File: src/rtl/node_pkg.sv
// Shared codes for the interconnect node: source/destination encodings,
// arbiter FSM states, slot indices and the position of the destination field.
package node_pkg;

    typedef enum logic [1:0] {
        SRC_NONE  = 2'b00,
        SRC_LEFT  = 2'b01,
        SRC_RIGHT = 2'b10,
        SRC_SELF  = 2'b11
    } src_e;

    typedef enum logic [1:0] {
        DST_CTRL  = 2'b00,
        DST_LEFT  = 2'b01,
        DST_RIGHT = 2'b10,
        DST_SELF  = 2'b11
    } dst_e;

    typedef enum logic [1:0] {
        ST_IDLE = 2'b00,
        ST_WAIT = 2'b01,
        ST_SEND = 2'b10,
        ST_GAP  = 2'b11
    } state_e;

    // Slot / request bit positions
    localparam int IDX_LEFT  = 0;
    localparam int IDX_RIGHT = 1;
    localparam int IDX_SELF  = 2;

    // Destination lives in the top DEST_W bits of every word
    localparam int DEST_W = 2;

endpackage

File: src/rtl/rr_arbiter3.sv
// Three-way round-robin arbiter: the requester after the one-hot pointer
// has highest priority, wrapping left -> right -> self.
module rr_arbiter3
    import node_pkg::*;
(
    input  logic [2:0] req,
    input  logic [2:0] ptr,
    output logic [2:0] grant
);

    // Priority scan starting just after the last-served source
    always_comb begin
        grant = 3'b000;
        case (ptr)
            3'b001: begin
                if      (req[IDX_RIGHT]) grant = 3'b010;
                else if (req[IDX_SELF])  grant = 3'b100;
                else if (req[IDX_LEFT])  grant = 3'b001;
            end
            3'b010: begin
                if      (req[IDX_SELF])  grant = 3'b100;
                else if (req[IDX_LEFT])  grant = 3'b001;
                else if (req[IDX_RIGHT]) grant = 3'b010;
            end
            default: begin
                if      (req[IDX_LEFT])  grant = 3'b001;
                else if (req[IDX_RIGHT]) grant = 3'b010;
                else if (req[IDX_SELF])  grant = 3'b100;
            end
        endcase
    end

endmodule

File: src/rtl/node_port_arbiter.sv
// Node port arbiter: one-deep holding slots for left/right/self words,
// round-robin grant, destination decode and a single-cycle send pulse
// followed by an optional idle gap.
module node_port_arbiter
    import node_pkg::*;
#(
    parameter int DATA_WIDTH = 32,
    parameter int GAP_CYCLES = 2
) (
    input  logic                  clk,
    input  logic                  resetN,
    input  logic [DATA_WIDTH-1:0] shiftInLeftData,
    input  logic                  shiftInLeftCS,
    input  logic [DATA_WIDTH-1:0] shiftInRightData,
    input  logic                  shiftInRightCS,
    input  logic [DATA_WIDTH-1:0] shiftInData,
    input  logic                  shiftInCS,
    input  logic                  readyLeft,
    input  logic                  readyRight,
    input  logic                  readySelf,
    input  logic                  clearErr,
    output logic [DATA_WIDTH-1:0] outData,
    output logic                  outCS,
    output logic [1:0]            dataSource,
    output logic [1:0]            outputSelect,
    output logic                  controllerEn,
    output logic                  busy,
    output logic [2:0]            dropErr
);

    localparam int CW = (GAP_CYCLES > 1) ? $clog2(GAP_CYCLES) : 1;

    logic [DATA_WIDTH-1:0] in_data [3];
    logic [DATA_WIDTH-1:0] slot_data [3];
    logic [2:0]            cs_in;
    logic [2:0]            pending;
    logic [2:0]            release_mask;
    logic [2:0]            drop;
    logic [2:0]            rr_ptr;
    logic [2:0]            grant_oh;
    logic [2:0]            grant_reg;
    logic [DATA_WIDTH-1:0] sel_data;
    logic [1:0]            sel_src;
    dst_e                  sel_dest;
    logic                  sel_ready;
    dst_e                  dest_reg;
    logic                  wait_ready;
    logic [CW-1:0]         gap_cnt;
    state_e                state;
    state_e                state_next;
    logic                  take_grant;

    assign in_data[IDX_LEFT]  = shiftInLeftData;
    assign in_data[IDX_RIGHT] = shiftInRightData;
    assign in_data[IDX_SELF]  = shiftInData;
    assign cs_in = {shiftInCS, shiftInRightCS, shiftInLeftCS};

    // A slot frees on the edge that leaves SEND; a strobe on a still-busy slot is lost
    assign release_mask = (state == ST_SEND) ? grant_reg : 3'b000;
    assign drop         = cs_in & pending & ~release_mask;
    assign take_grant   = (state == ST_IDLE) && (pending != 3'b000);

    rr_arbiter3 u_rr (
        .req   (pending),
        .ptr   (rr_ptr),
        .grant (grant_oh)
    );

    // Select the granted word and decode its destination and readiness
    always_comb begin
        sel_data = slot_data[IDX_LEFT];
        sel_src  = SRC_NONE;
        if (grant_oh[IDX_LEFT]) begin
            sel_data = slot_data[IDX_LEFT];
            sel_src  = SRC_LEFT;
        end else if (grant_oh[IDX_RIGHT]) begin
            sel_data = slot_data[IDX_RIGHT];
            sel_src  = SRC_RIGHT;
        end else if (grant_oh[IDX_SELF]) begin
            sel_data = slot_data[IDX_SELF];
            sel_src  = SRC_SELF;
        end
        sel_dest = dst_e'(sel_data[DATA_WIDTH-1 -: DEST_W]);
        case (sel_dest)
            DST_LEFT:  sel_ready = readyLeft;
            DST_RIGHT: sel_ready = readyRight;
            DST_SELF:  sel_ready = readySelf;
            default:   sel_ready = 1'b1;
        endcase
        case (dest_reg)
            DST_LEFT:  wait_ready = readyLeft;
            DST_RIGHT: wait_ready = readyRight;
            DST_SELF:  wait_ready = readySelf;
            default:   wait_ready = 1'b1;
        endcase
    end

    // Holding slots, pending bits and sticky drop flags
    always_ff @(posedge clk or negedge resetN) begin
        if (!resetN) begin
            for (int i = 0; i < 3; i++) slot_data[i] <= '0;
            pending <= 3'b000;
            dropErr <= 3'b000;
        end else begin
            for (int i = 0; i < 3; i++) begin
                if (cs_in[i] && !drop[i]) begin
                    slot_data[i] <= in_data[i];
                    pending[i]   <= 1'b1;
                end else if (release_mask[i]) begin
                    pending[i]   <= 1'b0;
                end
            end
            dropErr <= (dropErr & {3{~clearErr}}) | drop;
        end
    end

    // Next-state logic for the grant/send/gap sequence
    always_comb begin
        state_next = state;
        case (state)
            ST_IDLE: if (take_grant) state_next = sel_ready ? ST_SEND : ST_WAIT;
            ST_WAIT: if (wait_ready) state_next = ST_SEND;
            ST_SEND: state_next = (GAP_CYCLES > 0) ? ST_GAP : ST_IDLE;
            ST_GAP:  if (gap_cnt == '0) state_next = ST_IDLE;
            default: state_next = ST_IDLE;
        endcase
    end

    // State register plus the latched grant, mux controls and gap counter
    always_ff @(posedge clk or negedge resetN) begin
        if (!resetN) begin
            state        <= ST_IDLE;
            rr_ptr       <= 3'b100;
            grant_reg    <= 3'b000;
            dest_reg     <= DST_CTRL;
            dataSource   <= SRC_NONE;
            outputSelect <= DST_CTRL;
            outData      <= '0;
            gap_cnt      <= '0;
        end else begin
            state <= state_next;
            if (take_grant) begin
                grant_reg    <= grant_oh;
                rr_ptr       <= grant_oh;
                dest_reg     <= sel_dest;
                dataSource   <= sel_src;
                outputSelect <= sel_dest;
                outData      <= sel_data;
            end else if (state == ST_SEND) begin
                grant_reg    <= 3'b000;
                dataSource   <= SRC_NONE;
                outputSelect <= DST_CTRL;
                gap_cnt      <= CW'(GAP_CYCLES - 1);
            end else if (state == ST_GAP && gap_cnt != '0) begin
                gap_cnt <= gap_cnt - 1'b1;
            end
        end
    end

    assign outCS        = (state == ST_SEND) && (dest_reg != DST_CTRL);
    assign controllerEn = (state == ST_SEND) && (dest_reg == DST_CTRL);
    assign busy         = (state != ST_IDLE);

endmodule

File: config.mk
export PLATFORM = asap7
export DESIGN_NAME = node_port_arbiter
export DESIGN_NICKNAME = d
export VERILOG_FILES = /design/src/rtl/node_pkg.sv /design/src/rtl/rr_arbiter3.sv /design/src/rtl/node_port_arbiter.sv
export SDC_FILE = /design/constraint.sdc
export NUM_CORES = 1
export LEC_CHECK = 0
export ABC_AREA = 1
export BUFFER_PORTS_ARGS = -buffer_cell BUFx2_ASAP7_75t_R
export CORE_MARGIN = 1.5
export CORE_UTILIZATION = 51
export CORNER = BC
export DETAILED_ROUTE_END_ITERATION = 8
export PLACE_DENSITY = 0.87
export SYNTH_ARGS = -nofsm -noshare
export SYNTH_HDL_FRONTEND = slang
export SYNTH_SLANG_ARGS = --single-unit
File: constraint.sdc
# times in ps, capacitances in fF
create_clock -name clk -period 240 [get_ports clk]
set_clock_uncertainty 10 [all_clocks]
set_input_delay 24 -clock clk [delete_from_list [all_inputs] [get_ports clk]]
set_output_delay 24 -clock clk [all_outputs]
set_load 10 [all_outputs]
* After elaboration in Yosys (flattened, before gate mapping)
Cells that the tools add are included.
** Word-level totals
- Flip-flop bits (word level) :: 149
- Bits of input ports :: 105
- Output and inout port bits :: 42
- Logic and storage cells :: 96
** Cells by class
- Add/sub/neg operators :: 1
- Equality and inequality tests :: 14
- Multiplexer cells :: 37
- Bitwise logic cells :: 7
- Reductions and logical operators :: 22
** Operators by type and width (number)
- two-way mux 32 bit :: 3
- two-way mux 3 bit :: 10
- two-way mux 2 bit :: 11
- nonzero test 2 bit :: 7
- == test 2 bit (second input constant) :: 6
- bitwise AND 3 bit :: 3
- two-way mux 1 bit :: 9
- one-hot mux 2 bit (4 select lines) :: 1
- logical AND 1 bit :: 7
- == test 2 x 1 -> 1 bit (second input constant) :: 3
- != test 2 bit (second input constant) :: 3
- one-hot mux 1 bit (3 select lines) :: 2
- one-hot mux 3 bit (2 select lines) :: 1
- zero test 2 bit :: 2
- == test 3 x 1 -> 1 bit (second input constant) :: 1
- == test 3 x 2 -> 1 bit (second input constant) :: 1
- zero test 1 bit :: 3
- NOT 3 bit :: 1
- bitwise OR 3 bit :: 1
- AND reduction 3 bit :: 1
- nonzero test 3 bit :: 1
- NOT 1 bit :: 2
- AND reduction 2 bit :: 1
- subtractor 1 bit (second input constant) :: 1

* Depth between registers and ports, before layout
Gate-level depths: netlist (run 1).
- Depth after elaboration :: 12
- Gate-level depth with buffers :: 12
- Gate-level depth less buffers :: 11

* By module
Synthesis (run 1) repeated with hierarchy kept, for this count alone.
** Unflattened totals
- Cell total of the unflattened synthesis :: 730
- Area, all modules :: 107.323 µm²
** Modules (own cells, without submodules)
- node_port_arbiter :: times used 1, cells each 706, area each 104.932 µm², seq. area each 55.725 µm²
- rr_arbiter3 :: times used 1, cells each 24, area each 2.391 µm², seq. area each 0.000 µm²

* Least setup slack after synthesis (run 1)
Ideal clock, no wire load.
- Kind :: reg-to-reg
- Start :: register rr_ptr[0]
- End :: register state[1]
- Library setup time :: 15.0 ps
- Arrival :: 211.7 ps
- Required time :: 215.0 ps
- Setup slack :: 3.3 ps
- Stages on the path, launching flop included :: 12
- Buffers on the path :: 0
- Clock period less this slack :: 236.7 ps
- Cell sequence :: DFFASRHQNx1 INVx2 NAND3x1 NOR2x1 NOR2x2 NAND2x2 AOI21x1 AOI21x1 OAI21x1 NOR2x1 OAI21x1 NAND2x2
** On the way
- Longest elaborated chain between the ends :: 10
- Elaborated cells between the ends (all ways) :: 13
- Classes of those cells :: eq/ne (5); mux (8)
** Ends and longest elaborated chain
- start: declaration :: RTL line node_port_arbiter.sv:39 : logic [2:0] rr_ptr;
- start signal: assignment :: RTL line node_port_arbiter.sv:144 : rr_ptr <= grant_oh;
- == test 3 x 2 -> 1 bit or == test 3 x 1 -> 1 bit (tied branches) :: RTL line rr_arbiter3.sv:14 : case (ptr)
- one-hot mux 3 bit (2 select lines) (*) :: RTL line rr_arbiter3.sv:14
- two-way mux 32 bit :: RTL line node_port_arbiter.sv:79 : end else if (grant_oh[IDX_SELF]) begin
- two-way mux 32 bit :: RTL line node_port_arbiter.sv:76 : end else if (grant_oh[IDX_RIGHT]) begin
- two-way mux 32 bit (*) :: RTL line node_port_arbiter.sv:73 : if (grant_oh[IDX_LEFT]) begin
- == test 2 bit or == test 2 x 1 -> 1 bit (tied branches) :: RTL line node_port_arbiter.sv:84 : case (sel_dest)
- one-hot mux 1 bit (3 select lines) (*) :: RTL line node_port_arbiter.sv:84
- two-way mux 2 bit (*) (2 in a row) :: RTL line node_port_arbiter.sv:121 : ST_IDLE: if (take_grant) state_next = sel_ready ? ST_SEND : ST_WAIT;
- one-hot mux 2 bit (4 select lines) (*) :: RTL line node_port_arbiter.sv:120 : case (state)
- end signal: assignment :: RTL line node_port_arbiter.sv:141 : state <= state_next;
- end: declaration :: RTL line node_port_arbiter.sv:49 : state_e state;
Every way passes the cells marked *; elsewhere a longest branch is shown, timed or not. The select of a mux whose other input is x is not followed.
A chain may end at the register's enable or synchronous reset.

* Final worst setup path (run 1)
- Start :: register rr_ptr[2]
- End :: register outData[19]
** On the way
- Longest elaborated chain between the ends :: 5
- Elaborated cells between the ends (all ways) :: 6
- Classes of those cells :: eq/ne (2); mux (4)
** Ends and longest elaborated chain
- == test 3 x 2 -> 1 bit or == test 3 x 1 -> 1 bit (tied branches) :: RTL line rr_arbiter3.sv:14
- one-hot mux 3 bit (2 select lines) (*) :: RTL line rr_arbiter3.sv:14
- two-way mux 32 bit :: RTL line node_port_arbiter.sv:79
- two-way mux 32 bit :: RTL line node_port_arbiter.sv:76
- two-way mux 32 bit (*) :: RTL line node_port_arbiter.sv:73
- end signal: assignment :: RTL line node_port_arbiter.sv:148 : outData <= sel_data;
- end: declaration :: RTL line node_port_arbiter.sv:22 : output logic [DATA_WIDTH-1:0] outData,
Every way passes the cells marked *; elsewhere a longest branch is shown, timed or not.

==> impl_metrics.ini, run 1 <==
[layout]
layout.cells.most_common = BUFx2
largest_reg_flops = 96
top_register = slot_data
fillCellCount = 734
ff_latch_area_um2 = 55.7
area_delta_synth_final_pct = 51.0
instances_no_fill = 1483
n_antenna_cell = 0
multi_input_area_um2 = 42.7
reg.largest.list = slot_data (96), outData (32)
nets = 1471
drive_gt1_frac = 0.528
final_cell_mix = BUFx2 (498), DFFASRHQNx1 (147), TIEHIx1 (147)

[sta]
timing.final.ws_setup_ps = -9.47
whs_ps = 1.31
hold_viol = 0
setup_viol = 21
drv_slew = 0
tightestPinTransition_ps = 98.3
period_minus_slack_ps = 249
slew_headroom = 0.693
tns_ps = -98.6
rsz0062_at_grt = yes
max_freq_mhz = 4010
finalCritPeriodShare = 1.04

[routing]
vias = 9708
detail_route.wl_per_cell_um = 2.11
drtIter0Drc = 291
wirelength_um = 3130
avgViaCountPerCell = 6.55
drc = 0
dr.pass1.iters = 4
antenna_left = 0

[outcome]
status = finished with violations
violations = negative setup slack

[setup_path]
r2r_slack_ps = -9
r2r-end = outData[19]
r2r-start = rr_ptr[2]
crit_required_ps = 288
cp_slowest_cell = DFFASRHQNx1
crit_arrival_ps = 297
critPathKind = reg -> reg
crit_buf_inv = 3
path_max_fanout = 31
worstSetupPathDepth = 8
critPathCaptureType = flop
r2r_cells = 8
cp_cell_sequence = BUFx3, NAND3x2, OAI21x1, AOI21x1, INVx4, BUFx12f, OA211x2, OA22x2
start_kind = flop
critPathMaxStageDelay_ps = 54
critPathTopFamily = compound AO/OA/AOI/OAI gates

[pwr]
pwr_density_cell_nw_per_um2 = 37700
vdd_ir_drop_max_uv = 15700
seqPwrFrac = 0.311
combPwrFrac = 0.535
finalPower_uw = 6010
switchingPower_uw = 2420
p_leak_uw = 0.0846
p_int_uw = 3590
power_frac_clock = 0.154
p_sw_frac = 0.403

[min_path]
hold_end = slot_data[20]
min_from = shiftInData[20]
hold_path.class = in -> reg
min_path_cells = 5

[synthesis]
syn_avg_cell_area_um2 = 0.152
netlist_instances = 696
synth.area.top_cells = DFFASRHQNx1 (53%), NAND2x1 (9.2%), OA21x2 (6.3%), AO21x1 (4.2%), OAI21x1 (4.2%)
yosysUniqueCellTypes = 30
synth_async_sr_flop_share = 1.00
synth_largest_area_cell = DFFASRHQNx1
ys.flop_type = DFFASRHQNx1
yosys_warnings = 1
synth.cell_area_um2 = 106
synth-seq-cells = 147
seq_area_frac_synth = 0.527
synth_top_area_frac = 0.527

[grt]
grtUsagem3 = 0.233
grt-busiest-layer = M2
use_m2 = 0.234
track_usage = 0.110
grt_util_m4 = 0.0337
grt_pass1_wl_um = 4280
first_global_vias = 8405
grt_max_degree = 51
grt-ovfl-total = 0

[place]
post-place-cells = 1083
post-dp-hpwl_um = 1710
place_congestion = 0.557
io_buffers = 146

[die]
initial_utilization = 0.524
die_area_um2 = 303
die_x_um = 17.4
io_pins = 147
coreArea_um2 = 202
rows = 52
die_y_um = 17.4

[run]
maxCapViolations = 0

[clock_network]
cts_buffers = 17
cts-root-buf = BUFx4
cts.sinks = 147
clkSlewWorstSetupHoldPaths_ps = 17
htreeDepth = 4
cts_tree = done
cts_buffer_depth = 2
clk_latency_ps = 64
## worst reg2reg max path, stage by stage, from the launching register on
cell and delay (ps):
DFFASRHQNx1 54, BUFx3 24, NAND3x2 17, OAI21x1 10, AOI21x1 20, INVx4 12
BUFx12f 17, OA211x2 63, OA22x2 20
## cells in the mapped netlist, types with 2 or more instances
library cell  count
AND2x2            9
AND3x1           36
AO21x1           51
AO221x1           2
AOI21x1          11
BUFx2            36
BUFx6f            5
DFFASRHQNx1     147
INVx1            89
INVx2             3
NAND2x1         111
NAND2x2           2
NAND3x1           3
NOR2x1           13
NOR3x1            2
OA211x2          30
OA21x2           65
OA22x2           29
OAI21x1          38
OAI22x1           4
## stage by stage
| stage | util | area (um^2) | setup slack, ps |
|---|---|---|---|
| 2_1_floorplan | - | 112 | 3.29 |
| 3_3_place_gp | 0.625 | 126 | 6.15 |
| 3_5_place_dp | 0.625 | 126 | 1.53 |
| 4_1_cts | 0.735 | 148 | 0.659 |
| 5_1_grt | 0.791 | 160 | -11.0 |
| 6_report | 0.791 | 160 | -9.47 |
## logic make-up (layout without fill, tap and decap cells)
kind of cell	Yosys count	count (layout)	share of synthesized area
other	1	147	0.000414
DFF	147	147	0.527
buffers and inverters	136	673	0.0726
and+or+nand+nor	179	179	0.155
AOI/OAI and AO/OA	233	233	0.244
## what timing repair did
item / 4_1_cts / 5_1_grt
endpoints found under the setup margin: 2 / 34
cloned: 0 / 2
hold endpoints to repair: 157 / 68
setup buffers: 1 / 10
gates resized for setup: 1 / 14
hold buffers: 225 / 130
pin swaps: 1 / 15
## worst max path at each step
stage / startpoint / end
2_1_floorplan: rr_ptr[0] / state[1]
3_3_place_gp: rr_ptr[0] / state[1]
3_5_place_dp: rr_ptr[0] / state[1]
4_1_cts: rr_ptr[2] / state[1]
5_1_grt: rr_ptr[2] / state[1]
6_report: rr_ptr[2] / outData[19]
## cell type report
cell class / count / share of cell area
Clock buffer: 21 / 0.0259
Tie cell: 147 / 0.0403
Tap cell: 104 / 0.0190
Multi-Input combinational cell: 412 / 0.268
Sequential cell: 147 / 0.349
Clock inverter: 11 / 0.00950
Timing Repair Buffer: 547 / 0.262
Inverter: 94 / 0.0265
## power by group through the flow
stage	sequential [uW]	clock [uW]	combinational (uW)
after floorplan	1850	0	2250
after global placement	1870	0	2620
after detailed placement	1880	0	2650
after CTS	1860	921	2950
after global routing	1890	953	3310
final	1870	929	3210
## layer usage
layer / vias up / wire length, um
M2: 5203 / 906
M4: 112 / 391
M6: 0 / 0
M7: - / 0
M3: 893 / 1720
M1: 3500 / -
M5: 0 / 110
No activity file was read; power rests on OpenSTA's default activity.
==> inputs of run 2 (changes only) <==
--- a/config.mk
+++ b/config.mk
@@ -14,4 +14,6 @@
 export PLACE_DENSITY = 0.87
 export SYNTH_ARGS = -nofsm -noshare
 export SYNTH_HDL_FRONTEND = slang
+export SYNTH_HIERARCHICAL = 1
+export SYNTH_MINIMUM_KEEP_SIZE = 0
 export SYNTH_SLANG_ARGS = --single-unit
==> impl_metrics.ini, run 2 <==
[routing]
detail_route.wl_per_cell_um = 1.95
antenna_left = 0
drc = 0
dr.pass1.iters = 4
vias = 9682
avgViaCountPerCell = 6.42
drtIter0Drc = 154
wirelength_um = 2950

[die]
initial_utilization = 0.518
die_y_um = 17.5
rows = 53
io_pins = 147
die_area_um2 = 306
die_x_um = 17.5
coreArea_um2 = 207

[layout]
utilization = 0.769
final_cell_mix = BUFx2 (484), DFFASRHQNx1 (147), TIEHIx1 (147)
drive_gt1_frac = 0.500
area_delta_synth_final_pct = 48.3
nets = 1495
reg.largest.list = slot_data (96), outData (32)
layout.cells.most_common = BUFx2
largest_reg_flops = 96
top_register = slot_data
n_antenna_cell = 0

[sta]
max_freq_mhz = 4010
drv_slew = 0
tightestPinTransition_ps = 90.9
finalCritPeriodShare = 1.04
slew_headroom = 0.716
tns_ps = -256
timing.final.ws_setup_ps = -9.52
period_minus_slack_ps = 250
whs_ps = 1.24
rsz0062_at_grt = yes
hold_viol = 0
setup_viol = 34

[pwr]
p_leak_uw = 0.0846
pwr_density_cell_nw_per_um2 = 37000
vdd_ir_drop_max_uv = 12100
finalPower_uw = 5890

[setup_path]
crit_arrival_ps = 287
cp_cell_sequence = INVx2, NOR2x2, NAND2x2, NOR2x1, NOR2x1, NAND2x2, NOR2x1, INVx2, NAND2x2, BUFx6f, OA21x2, AO22x1
crit_buf_inv = 3
critPathCaptureType = flop
r2r-start = rr_ptr[0]
start_kind = flop
path_max_fanout = 10
r2r-end = outData[6]
critPathKind = reg -> reg
cp_slowest_cell = DFFASRHQNx1
r2r_cells = 12
critPathMaxStageDelay_ps = 42
critPathTopFamily = simple AND/OR/NAND/NOR gates
r2r_slack_ps = -10
cp-startpoint = rr_ptr[0]
crit_required_ps = 277

[place]
io_buffers = 146
place_congestion = 0.567
post-dp-hpwl_um = 1690
pre_cts_ws_ps = -11.8

[synthesis]
synth_comb_area_leader = compound AO/OA/AOI/OAI gates
yosysMostFrequentCell = DFFASRHQNx1
synth.area.top_cells = DFFASRHQNx1 (52%), OA21x2 (9.4%), NAND2x1 (9.1%), AO21x1 (6.0%), INVx1 (4.0%)
synth.cell_area_um2 = 107
yosysUniqueCellTypes = 28
netlist_instances = 730
seq_area_frac_synth = 0.519
synth_top_area_frac = 0.519
synth_largest_area_cell = DFFASRHQNx1
synth_async_sr_flop_share = 1.00
synthXorXnorAreaFrac = 0
synthAdderAreaFrac = 0
synth_compound_area_frac = 0.219
yosys_warnings = 33
synth-simple-area-share = 0.183
synth_commonest_cells = DFFASRHQNx1 (147), NAND2x1 (112), INVx1 (99), OA21x2 (99), AO21x1 (74)
synth-seq-cells = 147
syn_avg_cell_area_um2 = 0.147
ys.flop_type = DFFASRHQNx1

[clock_network]
cts_buffers = 17
cts_buffer_depth = 2
clkSlewWorstSetupHoldPaths_ps = 12
htreeDepth = 4
clk_latency_ps = 63
cts.sinks = 147
cts_tree = done
cts-root-buf = BUFx4

[grt]
use_m2 = 0.231
grt_pass1_wl_um = 4230
track_usage = 0.107
grt_util_m4 = 0.0303
first_global_vias = 8693
grt_max_degree = 48
grtUsagem3 = 0.229
grt-busiest-layer = M2
grt-ovfl-total = 0

[outcome]
violations = negative setup slack
status = finished with violations

[run]
maxCapViolations = 0

[min_path]
min_from = readyRight
hold_end = state[0]
min_path_cells = 7
hold_path.class = in -> reg
## run 2: cell count changes in the layout (fill, tap and decap cells not counted), moves of 5 or more
| cell | delta |
|---|---|
| NOR2x1 | +33 |
| AO21x1 | +23 |
| INVx2 | +7 |
| AND2x2 | -5 |
| OA211x2 | -30 |
| BUFx2 | -14 |
| OAI21x1 | -31 |
| OA22x2 | -29 |
| AO22x2 | +7 |
| AO22x1 | +22 |
| OA21x2 | +34 |
## run 2: repair_timing
action	in CTS	in global routing
cloned	3	1
setup endpoints to repair	35	46
hold buffers	235	104
hold endpoints to repair	196	54
setup buffers	3	3
resized for setup	15	8
pin swaps	5	4
## run 2: layout make-up
class	instances	area, um^2
well taps	106	3.09
flip-flops and latches	147	55.7
fillers	836	47.9
tie cells	147	6.43
multi-input cells	439	43.4
clock inverters	13	1.39
clock buffers	19	3.78
inverters	102	4.67
repair buffers	536	40.7
## run 2: kinds of logic after synthesis
group / after synthesis
flops: 147
other cells: 1
simple gates: 211
compound gates: 227
buf+inv: 144
## run 2: report_power, final
| group | internal [uW] | switching (uW) | total [uW] |
|---|---|---|---|
| Sequential | 1480 | 233 | 1720 |
| Combinational | 1470 | 1820 | 3300 |
| Clock | 474 | 408 | 882 |
## run 2: worst reg2reg max path, stage by stage, from the launching register on
cell	delay, ps
DFFASRHQNx1	42
INVx2	13
NOR2x2	12
NAND2x2	14
NOR2x1	14
NOR2x1	14
NAND2x2	11
NOR2x1	13
INVx2	14
NAND2x2	22
BUFx6f	22
OA21x2	20
AO22x1	16
## run 2: metrics by stage
| stage | instance area [um^2] | std cells |
|---|---|---|
| finish | 159 | 1509 |
| global route | 159 | 1509 |
| CTS | 151 | 1401 |
| detailed placement | 128 | 1128 |
| global placement | 128 | 1128 |
| floorplan | 114 | 876 |
## run 2: metal layers
metal | vias to the layer above | wire [um]
M7 | - | 3
M5 | 2 | 147
M6 | 2 | 0
M3 | 817 | 1560
M2 | 5194 | 900
M4 | 126 | 336
M1 | 3541 | -
## run 2: worst max path at each step
| stage | to | slack (ps) | depth (start not counted) |
|---|---|---|---|
| after global routing | state[1] | -17 | 14 |
| after CTS | outData[13] | -7 | 12 |
| after detailed placement | outData[7] | -12 | 12 |
| after global placement | outData[6] | -10 | 11 |
| final | outData[6] | -10 | 12 |
| after floorplan | outData[25] | -3 | 12 |
==> inputs of run 3 (changes only) <==
--- a/config.mk
+++ b/config.mk
@@ -5,13 +5,15 @@
 export SDC_FILE = /design/constraint.sdc
 export NUM_CORES = 1
 export LEC_CHECK = 0
-export ABC_AREA = 1
+export ABC_AREA = 0
 export BUFFER_PORTS_ARGS = -buffer_cell BUFx2_ASAP7_75t_R
+export CELL_PAD_IN_SITES_DETAIL_PLACEMENT = 0
+export CELL_PAD_IN_SITES_GLOBAL_PLACEMENT = 2
 export CORE_MARGIN = 1.5
-export CORE_UTILIZATION = 51
+export CORE_UTILIZATION = 34
 export CORNER = BC
 export DETAILED_ROUTE_END_ITERATION = 8
-export PLACE_DENSITY = 0.87
+export PLACE_DENSITY = 0.86
 export SYNTH_ARGS = -nofsm -noshare
 export SYNTH_HDL_FRONTEND = slang
 export SYNTH_HIERARCHICAL = 1
==> impl_metrics.ini, run 3 <==
[grt]
grt_pass1_wl_um = 4070
first_global_vias = 8089
grt_max_degree = 35
grt-ovfl-total = 0
track_usage = 0.0773

[sta]
drv_slew = 0
rsz0062_at_grt = yes
period_minus_slack_ps = 252
tns_ps = -278
slew_headroom = 0.615
timing.final.ws_setup_ps = -11.6
max_freq_mhz = 3980
setup_viol = 36
hold_viol = 0
tightestPinTransition_ps = 123
finalCritPeriodShare = 1.05

[setup_path]
r2r-start = pending[2]
crit_arrival_ps = 288
start_kind = flop
r2r_cells = 9
r2r_slack_ps = -12
crit_required_ps = 276
r2r-end = outData[14]
critPathCaptureType = flop
path_max_fanout = 17
critPathKind = reg -> reg

[clock_network]
clkSlewWorstSetupHoldPaths_ps = 14
cts_buffer_depth = 2
cts.sinks = 147
cts_tree = done
htreeDepth = 4
clk_latency_ps = 64
cts-root-buf = BUFx4
cts_buffers = 17

[place]
place_congestion = 0.546
io_buffers = 146
post-dp-hpwl_um = 1810
post-place-cells = 1098

[synthesis]
ys.flop_type = DFFASRHQNx1
syn_avg_cell_area_um2 = 0.151
synth.cell_area_um2 = 103
netlist_instances = 682
yosys_warnings = 33
yosysUniqueCellTypes = 34
yosysMostFrequentCell = AO21x1
synth_largest_area_cell = DFFASRHQNx1
synth-seq-cells = 147
seq_area_frac_synth = 0.540
synth.area.top_cells = DFFASRHQNx1 (54%), AO21x1 (14%), NOR2x1 (8.6%), OA211x2 (3.5%), AOI21x1 (3.4%)
synth_top_area_frac = 0.540
synth_commonest_cells = AO21x1 (167), DFFASRHQNx1 (147), NOR2x1 (101)
synth_async_sr_flop_share = 1.00

[run]
maxCapViolations = 0

[pwr]
vdd_ir_drop_max_uv = 8650
pwr_density_cell_nw_per_um2 = 40500
p_sw_frac = 0.389
power_frac_clock = 0.142
switchingPower_uw = 2540
p_int_uw = 3990
combPwrFrac = 0.558
finalPower_uw = 6530
p_leak_uw = 0.0818
seqPwrFrac = 0.300

[layout]
multi_input_area_um2 = 41.1
top_register = slot_data
layout.cells.most_common = BUFx2
drive_gt1_frac = 0.526
area_delta_synth_final_pct = 56.1
fillCellCount = 1578
n_antenna_cell = 0
final_cell_mix = BUFx2 (552), AO21x1 (166), DFFASRHQNx1 (147), TIEHIx1 (147), NOR2x1 (101)
instances_no_fill = 1547
nets = 1512
reg.largest.list = slot_data (96), outData (32)
largest_reg_flops = 96
ff_latch_area_um2 = 55.7

[routing]
vias = 9352
drtIter0Drc = 145
dr.pass1.iters = 4
detail_route.wl_per_cell_um = 1.84
avgViaCountPerCell = 6.05
wirelength_um = 2850
antenna_left = 0
drc = 0

[die]
die_area_um2 = 417
initial_utilization = 0.343
die_x_um = 20.4
rows = 64
io_pins = 147
die_y_um = 20.4
coreArea_um2 = 300

[outcome]
violations = negative setup slack
status = finished with violations

[min_path]
hold_path.class = in -> async
-- run 3: logic make-up (layout without fill, tap and decap cells) --
kind of cell / after synthesis / in the layout / share of synthesized area
AO/OA/AOI/OAI: 252 / 252 / 0.241
buffers and inverters: 106 / 697 / 0.0654
other: 1 / 147 / 0.000424
AND/OR/NAND/NOR: 176 / 176 / 0.153
flip-flops: 147 / 147 / 0.540
-- run 3: through the flow --
| step | worst slack, ps | hold slack [ps] | cell area (um^2) | utilization |
|---|---|---|---|---|
| 6_report | -11.6 | 2.99 | 161 | 0.536 |
| 5_1_grt | -16.6 | 1.05 | 161 | 0.536 |
| 4_1_cts | -9.02 | -36.9 | 148 | 0.492 |
| 3_5_place_dp | -15.1 | 28.9 | 125 | 0.415 |
| 3_3_place_gp | -12.8 | 28.7 | 125 | 0.415 |
| 2_1_floorplan | -23.6 | -11.8 | 110 | - |
-- run 3: cell type report --
cell class	count	share of cell area
clock buffers	22	0.0272
multi-input cells	428	0.255
inverters	59	0.0169
repair buffers	607	0.287
clock inverters	9	0.00507
tie cells	147	0.0399
well taps	128	0.0232
flip-flops and latches	147	0.346
-- run 3: worst max-delay path by stage --
stage | start | end | slack [ps]
global placement | pending[0] | state[1] | -13
global route | pending[2] | outData[14] | -17
floorplan | pending[2] | state[1] | -24
CTS | pending[2] | state[0] | -9
detailed placement | pending[0] | state[1] | -15
finish | pending[2] | outData[14] | -12
-- run 3: timing repair --
action                                 CTS  global route
pin swaps                               11             8
cloned                                   2             0
resized for setup                       14             6
setup endpoints to repair               37            36
endpoints found under the hold margin  138           217
hold buffers                           230           176
setup buffers                            8             2
-- run 3: power groups by stage --
stage / combinational, uW / clock [uW] / sequential, uW
after global routing: 3790 / 965 / 1990
after detailed placement: 2990 / 0 / 1990
after CTS: 3450 / 933 / 1960
after floorplan: 2520 / 0 / 1940
after global placement: 2970 / 0 / 1990
final: 3640 / 926 / 1960
-- run 3: worst max-delay path, cell delays in order, from the launching register on --
cell         delay (ps)
DFFASRHQNx1          46
INVx2                15
NAND2x1              10
OR3x2                25
AND4x2               19
OR2x6                22
BUFx3                20
AO21x1               21
OA211x2              26
AOI21x1               9
-- run 3: layer usage --
layer  GRT usage  up-vias  part of all wire  wire length (um)
M1             -     3582                 -                 -
M2         0.180     5113              0.37              1060
M3         0.152      557              0.49              1390
M4        0.0230      100             0.093               265
M5        0.0241        0             0.045               129
M6             0        0                 0                 0
M7             0        -                 0                 0
